===== src/rtl/match_pkg.sv =====
// Shared types for the match scorer: FSM state encoding and winner codes.
package match_pkg;

  typedef enum logic [1:0] {
    PLAY  = 2'd0,
    POINT = 2'd1,
    HOLD  = 2'd2,
    DONE  = 2'd3
  } matchState_e;

  localparam logic WIN_LEFT  = 1'b0;
  localparam logic WIN_RIGHT = 1'b1;

endpackage


===== src/rtl/round_hold_timer.sv =====
// Inter-round pause timer: a start pulse arms HOLD_CYCLES; done marks the last pause cycle.
module round_hold_timer #(
  parameter int HOLD_CYCLES = 4
) (
  input  logic clk,
  input  logic reset,
  input  logic start,
  output logic done
);

  localparam int CNT_W = $clog2(HOLD_CYCLES + 1);

  logic [CNT_W-1:0] count;

  always_ff @(posedge clk) begin
    if (reset) begin
      count <= '0;
    end else if (start) begin
      count <= CNT_W'(HOLD_CYCLES);
    end else if (count != '0) begin
      count <= count - 1'b1;
    end
  end

  assign done = (count == CNT_W'(1));

endmodule


===== src/rtl/match_scorer.sv =====
// Two-player match scorer: awards points from edge/press coincidences, pauses between rounds,
// and latches the match result. Define MATCH_DEUCE_EN to require a two-point winning lead.
module match_scorer
  import match_pkg::*;
#(
  parameter int SCORE_W     = 3,
  parameter int WIN_SCORE   = 5,
  parameter int HOLD_CYCLES = 4
) (
  input  logic               clk,
  input  logic               reset,
  input  logic               left_edge_on,
  input  logic               right_edge_on,
  input  logic               left_press,
  input  logic               right_press,
  output logic               round_over,
  output logic               round_winner,
  output logic               new_round,
  output logic [SCORE_W-1:0] left_score,
  output logic [SCORE_W-1:0] right_score,
  output logic               match_over,
  output logic               match_winner
);

  localparam logic [SCORE_W-1:0] WIN_VAL = SCORE_W'(WIN_SCORE);
`ifdef MATCH_DEUCE_EN
  localparam logic [SCORE_W-1:0] DEUCE_VAL = SCORE_W'(WIN_SCORE - 1);
`endif

  matchState_e        state;
  logic [SCORE_W-1:0] leftScore;
  logic [SCORE_W-1:0] rightScore;
  logic               winnerReg;
  logic               leftHit;
  logic               rightHit;
  logic               winCond;
  logic               holdStart;
  logic               holdDone;

  function automatic logic [SCORE_W-1:0] satInc(input logic [SCORE_W-1:0] v);
    return (v == '1) ? v : v + 1'b1;
  endfunction

  function automatic logic isWin(input logic [SCORE_W-1:0] own,
                                 input logic [SCORE_W-1:0] other);
`ifdef MATCH_DEUCE_EN
    return (own >= WIN_VAL) && ({1'b0, own} >= {1'b0, other} + (SCORE_W+1)'(2));
`else
    return (own == WIN_VAL) && (other == other);
`endif
  endfunction

  assign rightHit = (state == PLAY) && right_edge_on && right_press && !left_press;
  assign leftHit  = (state == PLAY) && left_edge_on && left_press && !right_press;

  // Only the player who just scored can have reached the win condition.
  assign winCond   = (winnerReg == WIN_RIGHT) ? isWin(rightScore, leftScore)
                                              : isWin(leftScore, rightScore);
  assign holdStart = (state == POINT) && !winCond;

  round_hold_timer #(
    .HOLD_CYCLES(HOLD_CYCLES)
  ) uHoldTimer (
    .clk   (clk),
    .reset (reset),
    .start (holdStart),
    .done  (holdDone)
  );

  always_ff @(posedge clk) begin
    if (reset) begin
      state      <= PLAY;
      leftScore  <= '0;
      rightScore <= '0;
      winnerReg  <= WIN_LEFT;
    end else begin
      case (state)
        PLAY: begin
          if (rightHit) begin
            rightScore <= satInc(rightScore);
            winnerReg  <= WIN_RIGHT;
            state      <= POINT;
          end else if (leftHit) begin
            leftScore <= satInc(leftScore);
            winnerReg <= WIN_LEFT;
            state     <= POINT;
          end
        end
        POINT: begin
          if (winCond) begin
            state <= DONE;
          end else begin
            state <= HOLD;
`ifdef MATCH_DEUCE_EN
            // Level scores past the target fold back so the counters stay bounded.
            if ((leftScore == rightScore) && (leftScore >= WIN_VAL)) begin
              leftScore  <= DEUCE_VAL;
              rightScore <= DEUCE_VAL;
            end
`endif
          end
        end
        HOLD: begin
          if (holdDone) state <= PLAY;
        end
        DONE: state <= DONE;
        default: state <= PLAY;
      endcase
    end
  end

  assign round_over   = (state == POINT);
  assign round_winner = round_over & winnerReg;
  assign new_round    = (state == HOLD) & holdDone;
  assign match_over   = (state == DONE);
  assign match_winner = match_over & winnerReg;
  assign left_score   = leftScore;
  assign right_score  = rightScore;

endmodule


===== config.mk =====
export PLATFORM = asap7
export DESIGN_NAME = match_scorer
export DESIGN_NICKNAME = d
export VERILOG_FILES = /design/src/rtl/match_pkg.sv /design/src/rtl/round_hold_timer.sv /design/src/rtl/match_scorer.sv
export SDC_FILE = /design/constraint.sdc
export NUM_CORES = 1
export LEC_CHECK = 0
export BUFFER_PORTS_ARGS = -buffer_cell BUFx2_ASAP7_75t_R
export CELL_PAD_IN_SITES_DETAIL_PLACEMENT = 1
export CELL_PAD_IN_SITES_GLOBAL_PLACEMENT = 1
export CORE_UTILIZATION = 40
export CORNER = BC
export DETAILED_ROUTE_END_ITERATION = 7
export PLACE_DENSITY_LB_ADDON = 0.12
export REMOVE_ABC_BUFFERS = 1
export SYNTH_ARGS = -nofsm -noshare
export SYNTH_HDL_FRONTEND = slang
export SYNTH_SLANG_ARGS = --single-unit

===== constraint.sdc =====
# times in ps, capacitances in fF
create_clock -name clk -period 170 [get_ports clk]
set_input_delay 34 -clock clk [delete_from_list [all_inputs] [get_ports clk]]
set_output_delay 34 -clock clk [all_outputs]
set_load 2 [all_outputs]

# Word level (Yosys, flattened, before mapping)
# Index checks and enable logic that the tools add are counted.
[totals] reg_bits=12 latch_bits=0 ramBits=0 mem_bits_ro=0 in_bits=6 output_inout_bits=11 word_cells=54 memories=0
[classes] add_sub_neg=3 mul=0 n_div=0 order_cmp=0 n_eq_ne=10 shifts=0 n_mux=10 n_bitwise=6 reduce_logical=19
[op_table] op="3-bit == test (second input constant)" n=4
[op_table] op="2-bit case mux with 4 select lines" n=1
[op_table] op="1-bit logical AND" n=7
[op_table] op="3-bit by 1-bit adder with 3-bit output (second input constant)" n=2
[op_table] op="2-bit two-way mux" n=3
[op_table] op="3-bit two-way mux" n=2
[op_table] op="2-bit == test (second input constant)" n=2
[op_table] op="1-bit two-way mux" n=4
[op_table] op="2-bit AND reduction" n=2
[op_table] op="4-bit AND reduction" n=1
[op_table] op="2-bit nonzero test" n=2
[op_table] op="1-bit bitwise AND" n=3
[op_table] op="3-bit by 1-bit == test with 1-bit output (second input constant)" n=1
[op_table] op="1-bit logical NOT" n=3
[op_table] op="3-bit inequality test (second input constant)" n=1
[op_table] op="1-bit NOT" n=3
[op_table] op="3-bit AND reduction" n=1
[op_table] op="3-bit nonzero test" n=1
[op_table] op="3-bit by 1-bit subtractor with 3-bit output (second input constant)" n=1
[op_table] op="2-bit by 1-bit == test with 1-bit output (second input constant)" n=1
[op_table] op="2-bit logical NOT" n=1
[op_table] op="2-bit inequality test (second input constant)" n=1
[op_table] op="2-bit OR reduction" n=1

# Depth between registers and ports, before layout
# Gate-level depths: netlist of run 1.
[logic_depth] ltp_word=7 mapped_depth=5 depth_no_buf=4

# Hierarchy
# From an unflattened synthesis of run 1, not the netlist that was laid out.
[unflattened] hier_cells=77 area_unflattened_um2=9.142
[by_module_without_submodules] module="match_scorer" n_inst=1 cells_each=62 area_each_um2=7.305 seq_area_each_um2=2.624
[by_module_without_submodules] module="round_hold_timer" n_inst=1 cells_each=15 area_each_um2=1.837 seq_area_each_um2=0.875

# Worst setup path before layout of run 1
# Ideal clock, no wire load.
[synth_path] path_type="register to register" startpoint="reg state[0]" endpoint="reg leftScore[1] (netlist: left_score[1])" setup_time_ps=10.1 arrival_ps=136.8 required_time_ps=159.9 slack_ps=23.1 stages_incl_launch_ff=6 n_path_buf=1 period_less_slack_ps=146.9 cell_sequence="DFFHQNx1 > BUFx6f > NAND2x2 > OR3x1 > OR4x1 > OA211x2"
[synth_via] elab_chain_cells=6 elab_cells_between_ends=9 cone_classes="1 x bitwise; 8 x reduce/logical"
[synth_rtl] item="start, declared" line="match_scorer.sv:30" rtl="matchState_e state;"
[synth_rtl] item="start signal, assigned" line="match_scorer.sv:72" rtl="state <= PLAY;"
[synth_rtl] item="start signal, assigned" line="match_scorer.sv:82" rtl="state <= POINT;"
[synth_rtl] item="start signal, assigned" line="match_scorer.sv:86" rtl="state <= POINT;"
[synth_rtl] item="2-bit logical NOT (*)" line="match_scorer.sv:53, match_scorer.sv:54, match_scorer.sv:77"
[synth_rtl] item="1-bit logical AND (3 in a row)" line="match_scorer.sv:53" rtl="assign rightHit = (state == PLAY) && right_edge_on && right_press && !left_press;"
[synth_rtl] item="1-bit NOT (no line)"
[synth_rtl] item="4-bit AND reduction (no line) (*)"
[synth_rtl] item="end signal, assigned" line="match_scorer.sv:84" rtl="leftScore <= satInc(leftScore);"
[synth_rtl] item="end, declared" line="match_scorer.sv:31" rtl="logic [SCORE_W-1:0] leftScore;"
# Mark *: on every way between the ends. The rest lies on a longest branch, timed or not.
# A chain may end at the register's enable or synchronous reset.

# Final worst setup path of run 1
[layout_path] startpoint="reg uHoldTimer.count[0]" endpoint="out new_round"
[layout_via] elab_chain_cells=2
[layout_rtl] item="start, declared" line="round_hold_timer.sv:13" rtl="logic [CNT_W-1:0] count;"
[layout_rtl] item="start signal, assigned" line="round_hold_timer.sv:19" rtl="count <= CNT_W'(HOLD_CYCLES);"
[layout_rtl] item="start signal, assigned" line="round_hold_timer.sv:21" rtl="count <= count - 1'b1;"
[layout_rtl] item="3-bit by 1-bit == test with 1-bit output" line="round_hold_timer.sv:25" rtl="assign done = (count == CNT_W'(1));"
[layout_rtl] item="1-bit bitwise AND" line="match_scorer.sv:114" rtl="assign new_round = (state == HOLD) & holdDone;"
[layout_rtl] item="end, declared" line="match_scorer.sv:18" rtl="output logic new_round,"
# No other way between the ends.

==> flow_metrics.env, run 1 <==
export IMPL_switching_power_mw=0.06944
export IMPL_grt_overflow=0
export IMPL_pin_count=17
export IMPL_hp_class="input pin to flip-flop"
export IMPL_netlist_area_um2=8.981
export IMPL_seqPwrFrac=0.473
export IMPL_vias_per_cell=5.073
export IMPL_share_comb_of_total_power=0.221
export IMPL_ir_worst_vdd_v=0.006618
export IMPL_wl_m2_um=73
export IMPL_syn_inst=72
export IMPL_stdcell_count=137
export IMPL_drv_cap=0
export IMPL_clk_path_buf_depth=2
export IMPL_crit_slowest_cell="DFFHQNx1"
export IMPL_initial_core_util=0.4165
export IMPL_start_kind="flip-flop"
export IMPL_p_total_mw=0.2499
export IMPL_portBuffers=16
export IMPL_internal_power_mw=0.1805
export IMPL_hpwl_um=136.5
export IMPL_avgSynthCellArea_um2=0.1247
export IMPL_ctsHoldBuffers=0
export IMPL_clock_latency_ps=31
export IMPL_status="finished with violations"
export IMPL_grt_max_degree=8
export IMPL_fin_crit_ps=170.9
export IMPL_grt_setup_unrepaired="yes"
export IMPL_ys_ff_latch=12
export IMPL_wl_m3_um=91
export IMPL_rows=17
export IMPL_end_kind="output port"
export IMPL_max_freq_ghz=5.853
export IMPL_r2r_setup_slack_ps=26
export IMPL_wire_per_inst_um=1.343
export IMPL_dieArea_um2=45.40
export IMPL_grt_pass1_wl_um=296
export IMPL_ant_nets=0
export IMPL_syn_to_final_growth_pct=37.99
export IMPL_switching_share=0.2779
export IMPL_synth_ff_type="DFFHQNx1"
export IMPL_clk_pin_slew_ps=19
export IMPL_stdcell_area_um2=12.39
export IMPL_layout_commonest_cell="BUFx2"
export IMPL_remaining_drc_errors=0
export IMPL_clockPowerShare=0.306
export IMPL_clock_skew_ps=2.585
export IMPL_critPathArrivalTime_ps=137
export IMPL_drive_gt1_frac=0.4563
export IMPL_die_w_um=6.738
export IMPL_via_count=695
export IMPL_layout_nets=110
export IMPL_powerDensity_nw_per_um2=20160
export IMPL_violations="setup timing"
export IMPL_cp_max_fo=2
export IMPL_setup_viol=1
export IMPL_crit_family="flip-flops"
export IMPL_final_cell_mix="17 x BUFx2, 16 x BUFx3, 12 x INVx1"
export IMPL_grt_pass1_vias=675
export IMPL_relSlewSlack=0.9027
export IMPL_num_antenna_cells=0
export IMPL_cts_sinks=12
export IMPL_die_h_um=6.738
export IMPL_dpl_cell_area_um2=10.95
export IMPL_yosys_warnings=1
export IMPL_coreArea_um2=21.56
export IMPL_path_buf_inv=2
export IMPL_nFillCells=177
export IMPL_dp_cells=121
export IMPL_tritoncts="done"
export IMPL_root_buffer="BUFx2"
export IMPL_first_iter_violations=10
export IMPL_postRouteWirelength_um=184
export IMPL_min_period_over_period=1.005
export IMPL_leakage_nw=8.019
export IMPL_worstSetupPathType="flip-flop to output port"
export IMPL_h_tree_depth=1
export IMPL_cts_made_buffers=3
export IMPL_synth_seq_area_share=0.3896
export IMPL_tightest_slew_ps=31.13
export IMPL_fin_ws_ps=-0.8664
export IMPL_firstDrtPassIters=2
export IMPL_grt_use_total=0.05341
export IMPL_final_max_slew_viol_count=0
export IMPL_wl_m4_um=11
export IMPL_cpMostUsedCell="AND3x1"
export IMPL_place_congestion=0.4930
export IMPL_async_reset_ff_frac=0
export IMPL_cpPeakStageDelay_ps=43
export IMPL_synth_distinct_cells=19
export IMPL_cp_required_ps=136
export IMPL_path_cells="INVx2 > AND3x1 > AND3x1 > BUFx3"
export IMPL_hold_viol=0
path summary, 6_finish.rpt:
path / start / end / cells past startpoint
min: reset / right_score[2]$_SDFFE_PP0P_ / 2
max reg2reg: state[1]$_SDFFE_PP0P_ / left_score[1]$_SDFFE_PP0P_ / 5
min reg2reg: left_score[0]$_SDFFE_PP0P_ / left_score[0]$_SDFFE_PP0P_ / 1
max: uHoldTimer.count[0]$_SDFFE_PP0P_ / new_round / 4
sequential cells by signal, summed over array words and instances, names as in the netlist:
signal            flops
right_score           3
winnerReg             1
left_score            3
state                 2
uHoldTimer.count      3
per-layer routing:
| metal | vias up | GRT usage | share of wire |
|---|---|---|---|
| M6 | 0 | 0 | 0 |
| M5 | 0 | 0.02587 | 0.043 |
| M2 | 350 | 0.1113 | 0.40 |
| M1 | 302 | - | - |
| M4 | 13 | 0.02430 | 0.060 |
| M3 | 30 | 0.1011 | 0.49 |
| M7 | - | 0 | 0 |
cells in the mapped netlist, types with 2 or more instances:
library cell   n  area (um2)
INVx1         13      0.5686
AND2x2         2      0.1750
BUFx6f         2      0.2916
DFFHQNx1      12       3.499
NOR2x1         7      0.6124
NAND2x1        4      0.3499
AND3x1         7      0.6124
OA211x2        2      0.2333
OR4x1          4      0.4082
AOI211x1       2      0.3499
OA21x2         5      0.5103
OR3x1          5      0.4374
stage by stage:
| stage | setup slack (ps) | TNS (ps) | utilization | hold WS, ps |
|---|---|---|---|---|
| detailed placement | 22.69 | 0 | 0.5078 | 45.86 |
| CTS | -3.722 | -3.722 | 0.5362 | 18.51 |
| floorplan | 16.03 | 0 | - | 29.26 |
| global placement | 24.21 | 0 | 0.5078 | 45.01 |
| global route | -5.130 | -7.216 | 0.5747 | 18.20 |
| finish | -0.8664 | -0.8664 | 0.5747 | 18.51 |
layout make-up:
class,instances,area [um2],share of cell area
Multi-Input combinational cell,44,4.549,0.3671
Sequential cell,12,3.514,0.2835
Timing Repair Buffer,30,2.420,0.1953
Tap cell,34,0.9914,0.08000
Inverter,13,0.5832,0.04706
Clock buffer,4,0.3353,0.02706
power by group through the flow:
stage	Sequential [mW]	Combinational (mW)	Clock, mW
2_1_floorplan	0.126	0.0266	0
3_3_place_gp	0.124	0.0414	0
3_5_place_dp	0.124	0.0417	0
4_1_cts	0.119	0.0465	0.0768
5_1_grt	0.119	0.0577	0.0809
6_report	0.118	0.0551	0.0765
cells by family (layout without fill, tap and decap cells):
group,count (synthesis),count (layout),synth area share
buffers and inverters,16,47,0.1039
AND/OR/NAND/NOR,31,31,0.3231
AO/OA/AOI/OAI,13,13,0.1834
flip-flops,12,12,0.3896
timing repair:
action / in CTS / in global routing
pin swaps: 0 / 1
endpoints found under the hold margin: 0 / 0
endpoints found under the setup margin: 4 / 4
setup buffers: 3 / 9
gates resized for setup: 1 / 3
worst reg2reg max path: cells and delay by family, from the launching register on:
| family | cells | stage delay (ps) |
|---|---|---|
| simple gates | 3 | 62 |
| buf+inv | 1 | 16 |
| compound gates | 1 | 25 |
| flops | 1 | 41 |
Note: power is estimated with default switching activity, not from simulation.
==> inputs of run 2 (changes only) <==
- MAX_ROUTING_LAYER: unset -> M5
==> run 2 against run 1 <==
Effect of this change:
- the run still ends with setup timing unresolved
- via count is 0.43% lower
- power is 1.6% lower
- hold slack worse by 0.66 ps
- maximum frequency is 0.37% higher
- register-to-register slack hardly changed
- sequential share of layout area is 0.86 points higher
- first-iteration DRC count is 20% higher
- clock-buffer cell count stayed put
- critical endpoint unchanged
==> flow_metrics.env, run 2 (synthesis results as in run 1) <==
export IMPL_status="finished with violations"
export IMPL_violations="setup timing"
export IMPL_grt_use_total=0.06947
export IMPL_leakage_nw=7.414
export IMPL_rows=17
export IMPL_rr_endpoint="left_score[1]$_SDFFE_PP0P_"
export IMPL_place_congestion=0.5128
export IMPL_ant_nets=0
export IMPL_worstReg2RegStart="state[1]$_SDFFE_PP0P_"
export IMPL_h_tree_depth=1
export IMPL_relSlewSlack=0.8975
export IMPL_tightest_slew_ps=32.81
export IMPL_grt_pass1_wl_um=299
export IMPL_ir_worst_vdd_v=0.004738
export IMPL_firstDrtPassIters=2
export IMPL_hp_class="input pin to flip-flop"
export IMPL_num_antenna_cells=0
export IMPL_final_max_slew_viol_count=0
export IMPL_pin_count=17
export IMPL_powerDensity_nw_per_um2=20450
export IMPL_fin_crit_ps=170.2
export IMPL_layout_nets=106
export IMPL_grt_max_degree=8
export IMPL_coreArea_um2=21.56
export IMPL_grt_pass1_vias=680
export IMPL_switching_power_mw=0.06778
export IMPL_clockPowerShare=0.307
export IMPL_cts_made_buffers=3
export IMPL_reg2reg_depth=5
export IMPL_cp_max_fo=3
export IMPL_wire_per_inst_um=1.353
export IMPL_layout_commonest_cell="BUFx2"
export IMPL_dp_worst_setup_slack_ps=22.52
export IMPL_fin_ws_ps=-0.2315
export IMPL_clock_skew_ps=1.886
export IMPL_end_kind="output port"
export IMPL_clk_path_buf_depth=2
export IMPL_r2r_setup_slack_ps=26
export IMPL_tritoncts="done"
export IMPL_start_kind="flip-flop"
export IMPL_setup_viol=1
export IMPL_die_w_um=6.738
export IMPL_first_iter_violations=12
export IMPL_dieArea_um2=45.40
export IMPL_postRouteWirelength_um=180
export IMPL_ctsHoldBuffers=0
export IMPL_clock_latency_ps=30
export IMPL_hpwl_um=137.4
export IMPL_die_h_um=6.738
export IMPL_share_comb_of_total_power=0.210
export IMPL_remaining_drc_errors=0
export IMPL_final_cell_mix="18 x BUFx2, 12 x INVx1, 11 x DFFHQNx1, 11 x BUFx3"
export IMPL_seqPwrFrac=0.483
export IMPL_grt_overflow=0
export IMPL_drive_gt1_frac=0.4343
export IMPL_cp_required_ps=136
export IMPL_worstHoldEndpoint="left_score[0]$_SDFFE_PP0P_"
export IMPL_vias_per_cell=5.203
export IMPL_cts_sinks=12
export IMPL_drv_cap=0
export IMPL_switching_share=0.2756
export IMPL_hold_depth=2
export IMPL_max_freq_ghz=5.874
export IMPL_grt_setup_unrepaired="yes"
export IMPL_initial_core_util=0.4165
export IMPL_min_period_over_period=1.001
export IMPL_internal_power_mw=0.1782
export IMPL_syn_to_final_growth_pct=33.93
export IMPL_clk_pin_slew_ps=18
export IMPL_hold_viol=0
export IMPL_p_total_mw=0.2460
export IMPL_critPathArrivalTime_ps=136
export IMPL_min_from="reset"
export IMPL_worstSetupPathType="flip-flop to output port"
export IMPL_root_buffer="BUFx2"
export IMPL_portBuffers=16
export IMPL_via_count=692
run 2: changes by cell type in the layout (fill, tap and decap cells not counted):
| cell | previous run | this run |
|---|---|---|
| BUFx3 | 16 | 11 |
| BUFx2 | 17 | 18 |
run 2: layout make-up:
| class | count | area (um2) |
|---|---|---|
| Fill cell | 177 | 9.535 |
| Multi-Input combinational cell | 44 | 4.549 |
| Sequential cell | 12 | 3.514 |
| Timing Repair Buffer | 26 | 2.056 |
| Tap cell | 34 | 0.9914 |
| Inverter | 13 | 0.5832 |
| Clock buffer | 4 | 0.3353 |
run 2: metrics by stage:
step                instance area, um2  hold WS, ps  TNS, ps    util  instances
finish                           12.03        17.85  -0.2315  0.5578        133
global route                     12.03        18.55   -6.409  0.5578        133
CTS                              11.59        18.41   -1.381  0.5375        128
detailed placement               10.95        45.69        0  0.5078        121
global placement                 10.95        45.05        0  0.5078        121
floorplan                        8.617        29.26        0       -         69
run 2: power by group through the flow:
stage | combinational, mW | clock, mW | sequential, mW
4_1_cts | 0.0466 | 0.0763 | 0.119
2_1_floorplan | 0.0266 | 0 | 0.126
5_1_grt | 0.0540 | 0.0798 | 0.119
3_3_place_gp | 0.0414 | 0 | 0.124
6_report | 0.0517 | 0.0754 | 0.119
3_5_place_dp | 0.0417 | 0 | 0.124
run 2: worst max path at each step:
stage | end | start | slack [ps] | cells past startpoint
CTS | new_round | uHoldTimer.count[0]$_SDFFE_PP0P_ | -1 | 4
global route | new_round | uHoldTimer.count[0]$_SDFFE_PP0P_ | -6 | 4
global placement | new_round | uHoldTimer.count[0]$_SDFFE_PP0P_ | 24 | 4
finish | new_round | uHoldTimer.count[0]$_SDFFE_PP0P_ | -0.2 | 4
detailed placement | new_round | uHoldTimer.count[0]$_SDFFE_PP0P_ | 23 | 4
floorplan | left_score[1]$_SDFFE_PP0P_ | state[0]$_SDFFE_PP0P_ | 16 | 4
run 2: what timing repair did:
action                                  4_1_cts  5_1_grt
resized for setup                             3        0
endpoints found under the setup margin        4        4
pin swaps                                     0        1
endpoints found under the hold margin         0        0
setup buffers                                 3        5
run 2: routing by layer:
layer / wire length, um / up-vias / GRT usage / share of wire
M1: - / 294 / - / -
M2: 72 / 363 / 0.1130 / 0.40
M3: 92 / 27 / 0.1077 / 0.51
M4: 11 / 8 / 0.02430 / 0.061
M5: 4 / 0 / 0.01393 / 0.022
M6: 0 / 0 / - / 0
M7: 0 / - / - / 0
run 2: critical path: stages, from the launching register on:
cell and delay (ps):
DFFHQNx1 43, INVx2 10, AND3x1 21, AND3x1 18, BUFx3 14
==> inputs of run 3 (changes only) <==
- CORE_UTILIZATION: 40 -> 39
- SYNTH_HIERARCHICAL: unset -> 1
- SYNTH_MINIMUM_KEEP_SIZE: unset -> 0
==> run 3 against run 2 <==
Effect of this change:
- the run now ends clean
- utilization shrank 0.26 points
- routed wire length grew 2.8%
- power fell by 7.1%
- clock skew fell by 0.31 ps
- critical path depth unchanged
- setup slack better by 2.5 ps
- final cell count rose by 3.8%
- design area rose by 1.8%
- synthesized cell count up 6.9%
==> flow_metrics.env, run 3 <==
export IMPL_critPathArrivalTime_ps=134
export IMPL_layout_nets=112
export IMPL_yosysMostFrequentCell="INVx1"
export IMPL_leakage_nw=8.075
export IMPL_avgSynthCellArea_um2=0.1187
export IMPL_clock_latency_ps=30
export IMPL_die_w_um=6.841
export IMPL_first_iter_violations=8
export IMPL_hpwl_um=140.6
export IMPL_remaining_drc_errors=0
export IMPL_root_buffer="BUFx2"
export IMPL_synth_ff_type="DFFHQNx1"
export IMPL_setup_tns_ps=0
export IMPL_grt_use_total=0.06613
export IMPL_rows=17
export IMPL_fin_crit_ps=167.7
export IMPL_clk_path_buf_depth=2
export IMPL_dr_max_layer_used="M5"
export IMPL_rr_endpoint="right_score[1]$_SDFFE_PP0P_"
export IMPL_num_antenna_cells=0
export IMPL_worstSetupPathType="flip-flop to output port"
export IMPL_wl_m2_um=76
export IMPL_synth_seq_area_share=0.3828
export IMPL_path_cells="BUFx3 > INVx2 > AND3x1 > BUFx3"
export IMPL_tritoncts="done"
export IMPL_hold_viol=0
export IMPL_vias_per_cell=5.145
export IMPL_async_reset_ff_frac=0
export IMPL_cts_made_buffers=3
export IMPL_cts_sinks=12
export IMPL_grt_max_degree=10
export IMPL_pin_count=17
export IMPL_powerDensity_nw_per_um2=18650
export IMPL_coreArea_um2=22.06
export IMPL_nFillCells=189
export IMPL_cpMostUsedCell="BUFx3"
export IMPL_grt_pass1_vias=735
export IMPL_reg2reg_depth=5
export IMPL_syn_to_final_growth_pct=33.97
export IMPL_grt_pass1_wl_um=306
export IMPL_dieArea_um2=46.80
export IMPL_synthTopCellsByCount="18 x INVx1, 12 x DFFHQNx1, 5 x AND3x1, 5 x NOR2x1"
export IMPL_cp_required_ps=136
export IMPL_crit_slowest_cell="DFFHQNx2"
export IMPL_hp_class="input pin to flip-flop"
export IMPL_cpPeakStageDelay_ps=48
export IMPL_yosys_area_top_type="DFFHQNx1"
export IMPL_worstHoldEndpoint="left_score[2]$_SDFFE_PP0P_"
export IMPL_synth_top_cell_area_share=0.3828
export IMPL_wire_per_inst_um=1.341
export IMPL_syn_inst=77
export IMPL_crit_start="state[1]$_SDFFE_PP0P_"
export IMPL_status="finished clean"
export IMPL_via_count=710
export IMPL_worstReg2RegStart="state[0]$_SDFFE_PP0P_"
export IMPL_grt_setup_unrepaired="yes"
export IMPL_start_kind="flip-flop"
export IMPL_min_period_over_period=0.9867
export IMPL_wl_m3_um=90
export IMPL_netlist_area_um2=9.142
export IMPL_portBuffers=16
export IMPL_setup_viol=0
export IMPL_ant_nets=0
export IMPL_place_congestion=0.5346
export IMPL_grt_overflow=0
export IMPL_cp_max_fo=4
export IMPL_clock_skew_ps=1.576
export IMPL_h_tree_depth=1
export IMPL_stdcell_count=138
export IMPL_ctsHoldBuffers=0
export IMPL_min_from="reset"
export IMPL_dp_cells=126
export IMPL_wl_m4_um=10
export IMPL_synth_distinct_cells=22
export IMPL_drive_gt1_frac=0.4712
export IMPL_final_max_slew_viol_count=0
export IMPL_firstDrtPassIters=2
export IMPL_ir_worst_vdd_v=0.005377
export IMPL_final_cell_mix="16 x INVx1, 16 x BUFx2, 15 x BUFx3"
export IMPL_synthTopCellsByArea="DFFHQNx1 38%, INVx1 8.6%, OA211x2 5.1%"
export IMPL_end_kind="output port"
export IMPL_initial_core_util=0.4144
export IMPL_drv_cap=0
export IMPL_ys_ff_latch=12
export IMPL_postRouteWirelength_um=185
export IMPL_tightest_slew_ps=38.57
export IMPL_die_h_um=6.841
export IMPL_hold_depth=2
export IMPL_yosys_warnings=33
export IMPL_relSlewSlack=0.8795
export IMPL_max_freq_ghz=5.961
export IMPL_clk_pin_slew_ps=16
export IMPL_r2r_setup_slack_ps=14
[run 3: metal layers]
layer  vias up  global-route usage
M1         309                   -
M2         360             0.09760
M3          28              0.1041
M4          13             0.01801
M5           0             0.02890
M6           0                   -
M7           -                   -
[run 3: worst max-delay path, delay by kind of cell (launching register included)]
| family | cells | cell delay, ps |
|---|---|---|
| DFF | 1 | 48 |
| buffers and inverters | 3 | 38 |
| and+or+nand+nor | 1 | 17 |
[run 3: worst max-delay path by stage]
| stage | to | slack [ps] | depth (start not counted) |
|---|---|---|---|
| 2_1_floorplan | uHoldTimer/count[0]$_SDFFE_PP0P_ | 9 | 5 |
| 3_3_place_gp | uHoldTimer/count[0]$_SDFFE_PP0P_ | 15 | 5 |
| 3_5_place_dp | uHoldTimer/count[0]$_SDFFE_PP0P_ | 12 | 5 |
| 4_1_cts | new_round | -3 | 4 |
| 5_1_grt | new_round | -3 | 4 |
| 6_report | new_round | 2 | 4 |
[run 3: cell families after synthesis]
| group | Yosys count | share of synthesized area |
|---|---|---|
| buffers and inverters | 23 | 0.1404 |
| AND/OR/NAND/NOR | 25 | 0.2648 |
| AO/OA/AOI/OAI | 17 | 0.2121 |
| flip-flops | 12 | 0.3828 |
[run 3: area by class of cell]
type	count	area (um2)	area share
multi-input combinational	42	4.359	0.3560
sequential	12	3.543	0.2893
timing repair buffer	28	2.260	0.1845
tap	34	0.9914	0.08095
inverter	19	0.8748	0.07143
clock buffer	3	0.2187	0.01786
[run 3: per-stage QoR]
step                      hold slack [ps]  power (mW)  instance area, um2  utilization  setup slack (ps)
after floorplan                     28.73      0.1493               8.704            -             8.810
after CTS                           18.97      0.2274               11.88       0.5387            -2.911
after detailed placement            39.93      0.1633               11.12       0.5043             11.52
after global routing                19.14      0.2352               12.25       0.5552            -2.706
final                               19.65      0.2284               12.25       0.5552             2.255
after global placement              39.32      0.1628               11.12       0.5043             14.66
[run 3: timing repair]
item / CTS / global route
cloned: 0 / 0
gates resized for setup: 7 / 1
endpoints found under the setup margin: 3 / 5
setup buffers: 5 / 4
pin swaps: 1 / 1
[run 3: report_power, final]
group | internal (mW) | switching, mW
registers | 0.114 | 0.00466
clock network | 0.0239 | 0.0357
logic | 0.0258 | 0.0243
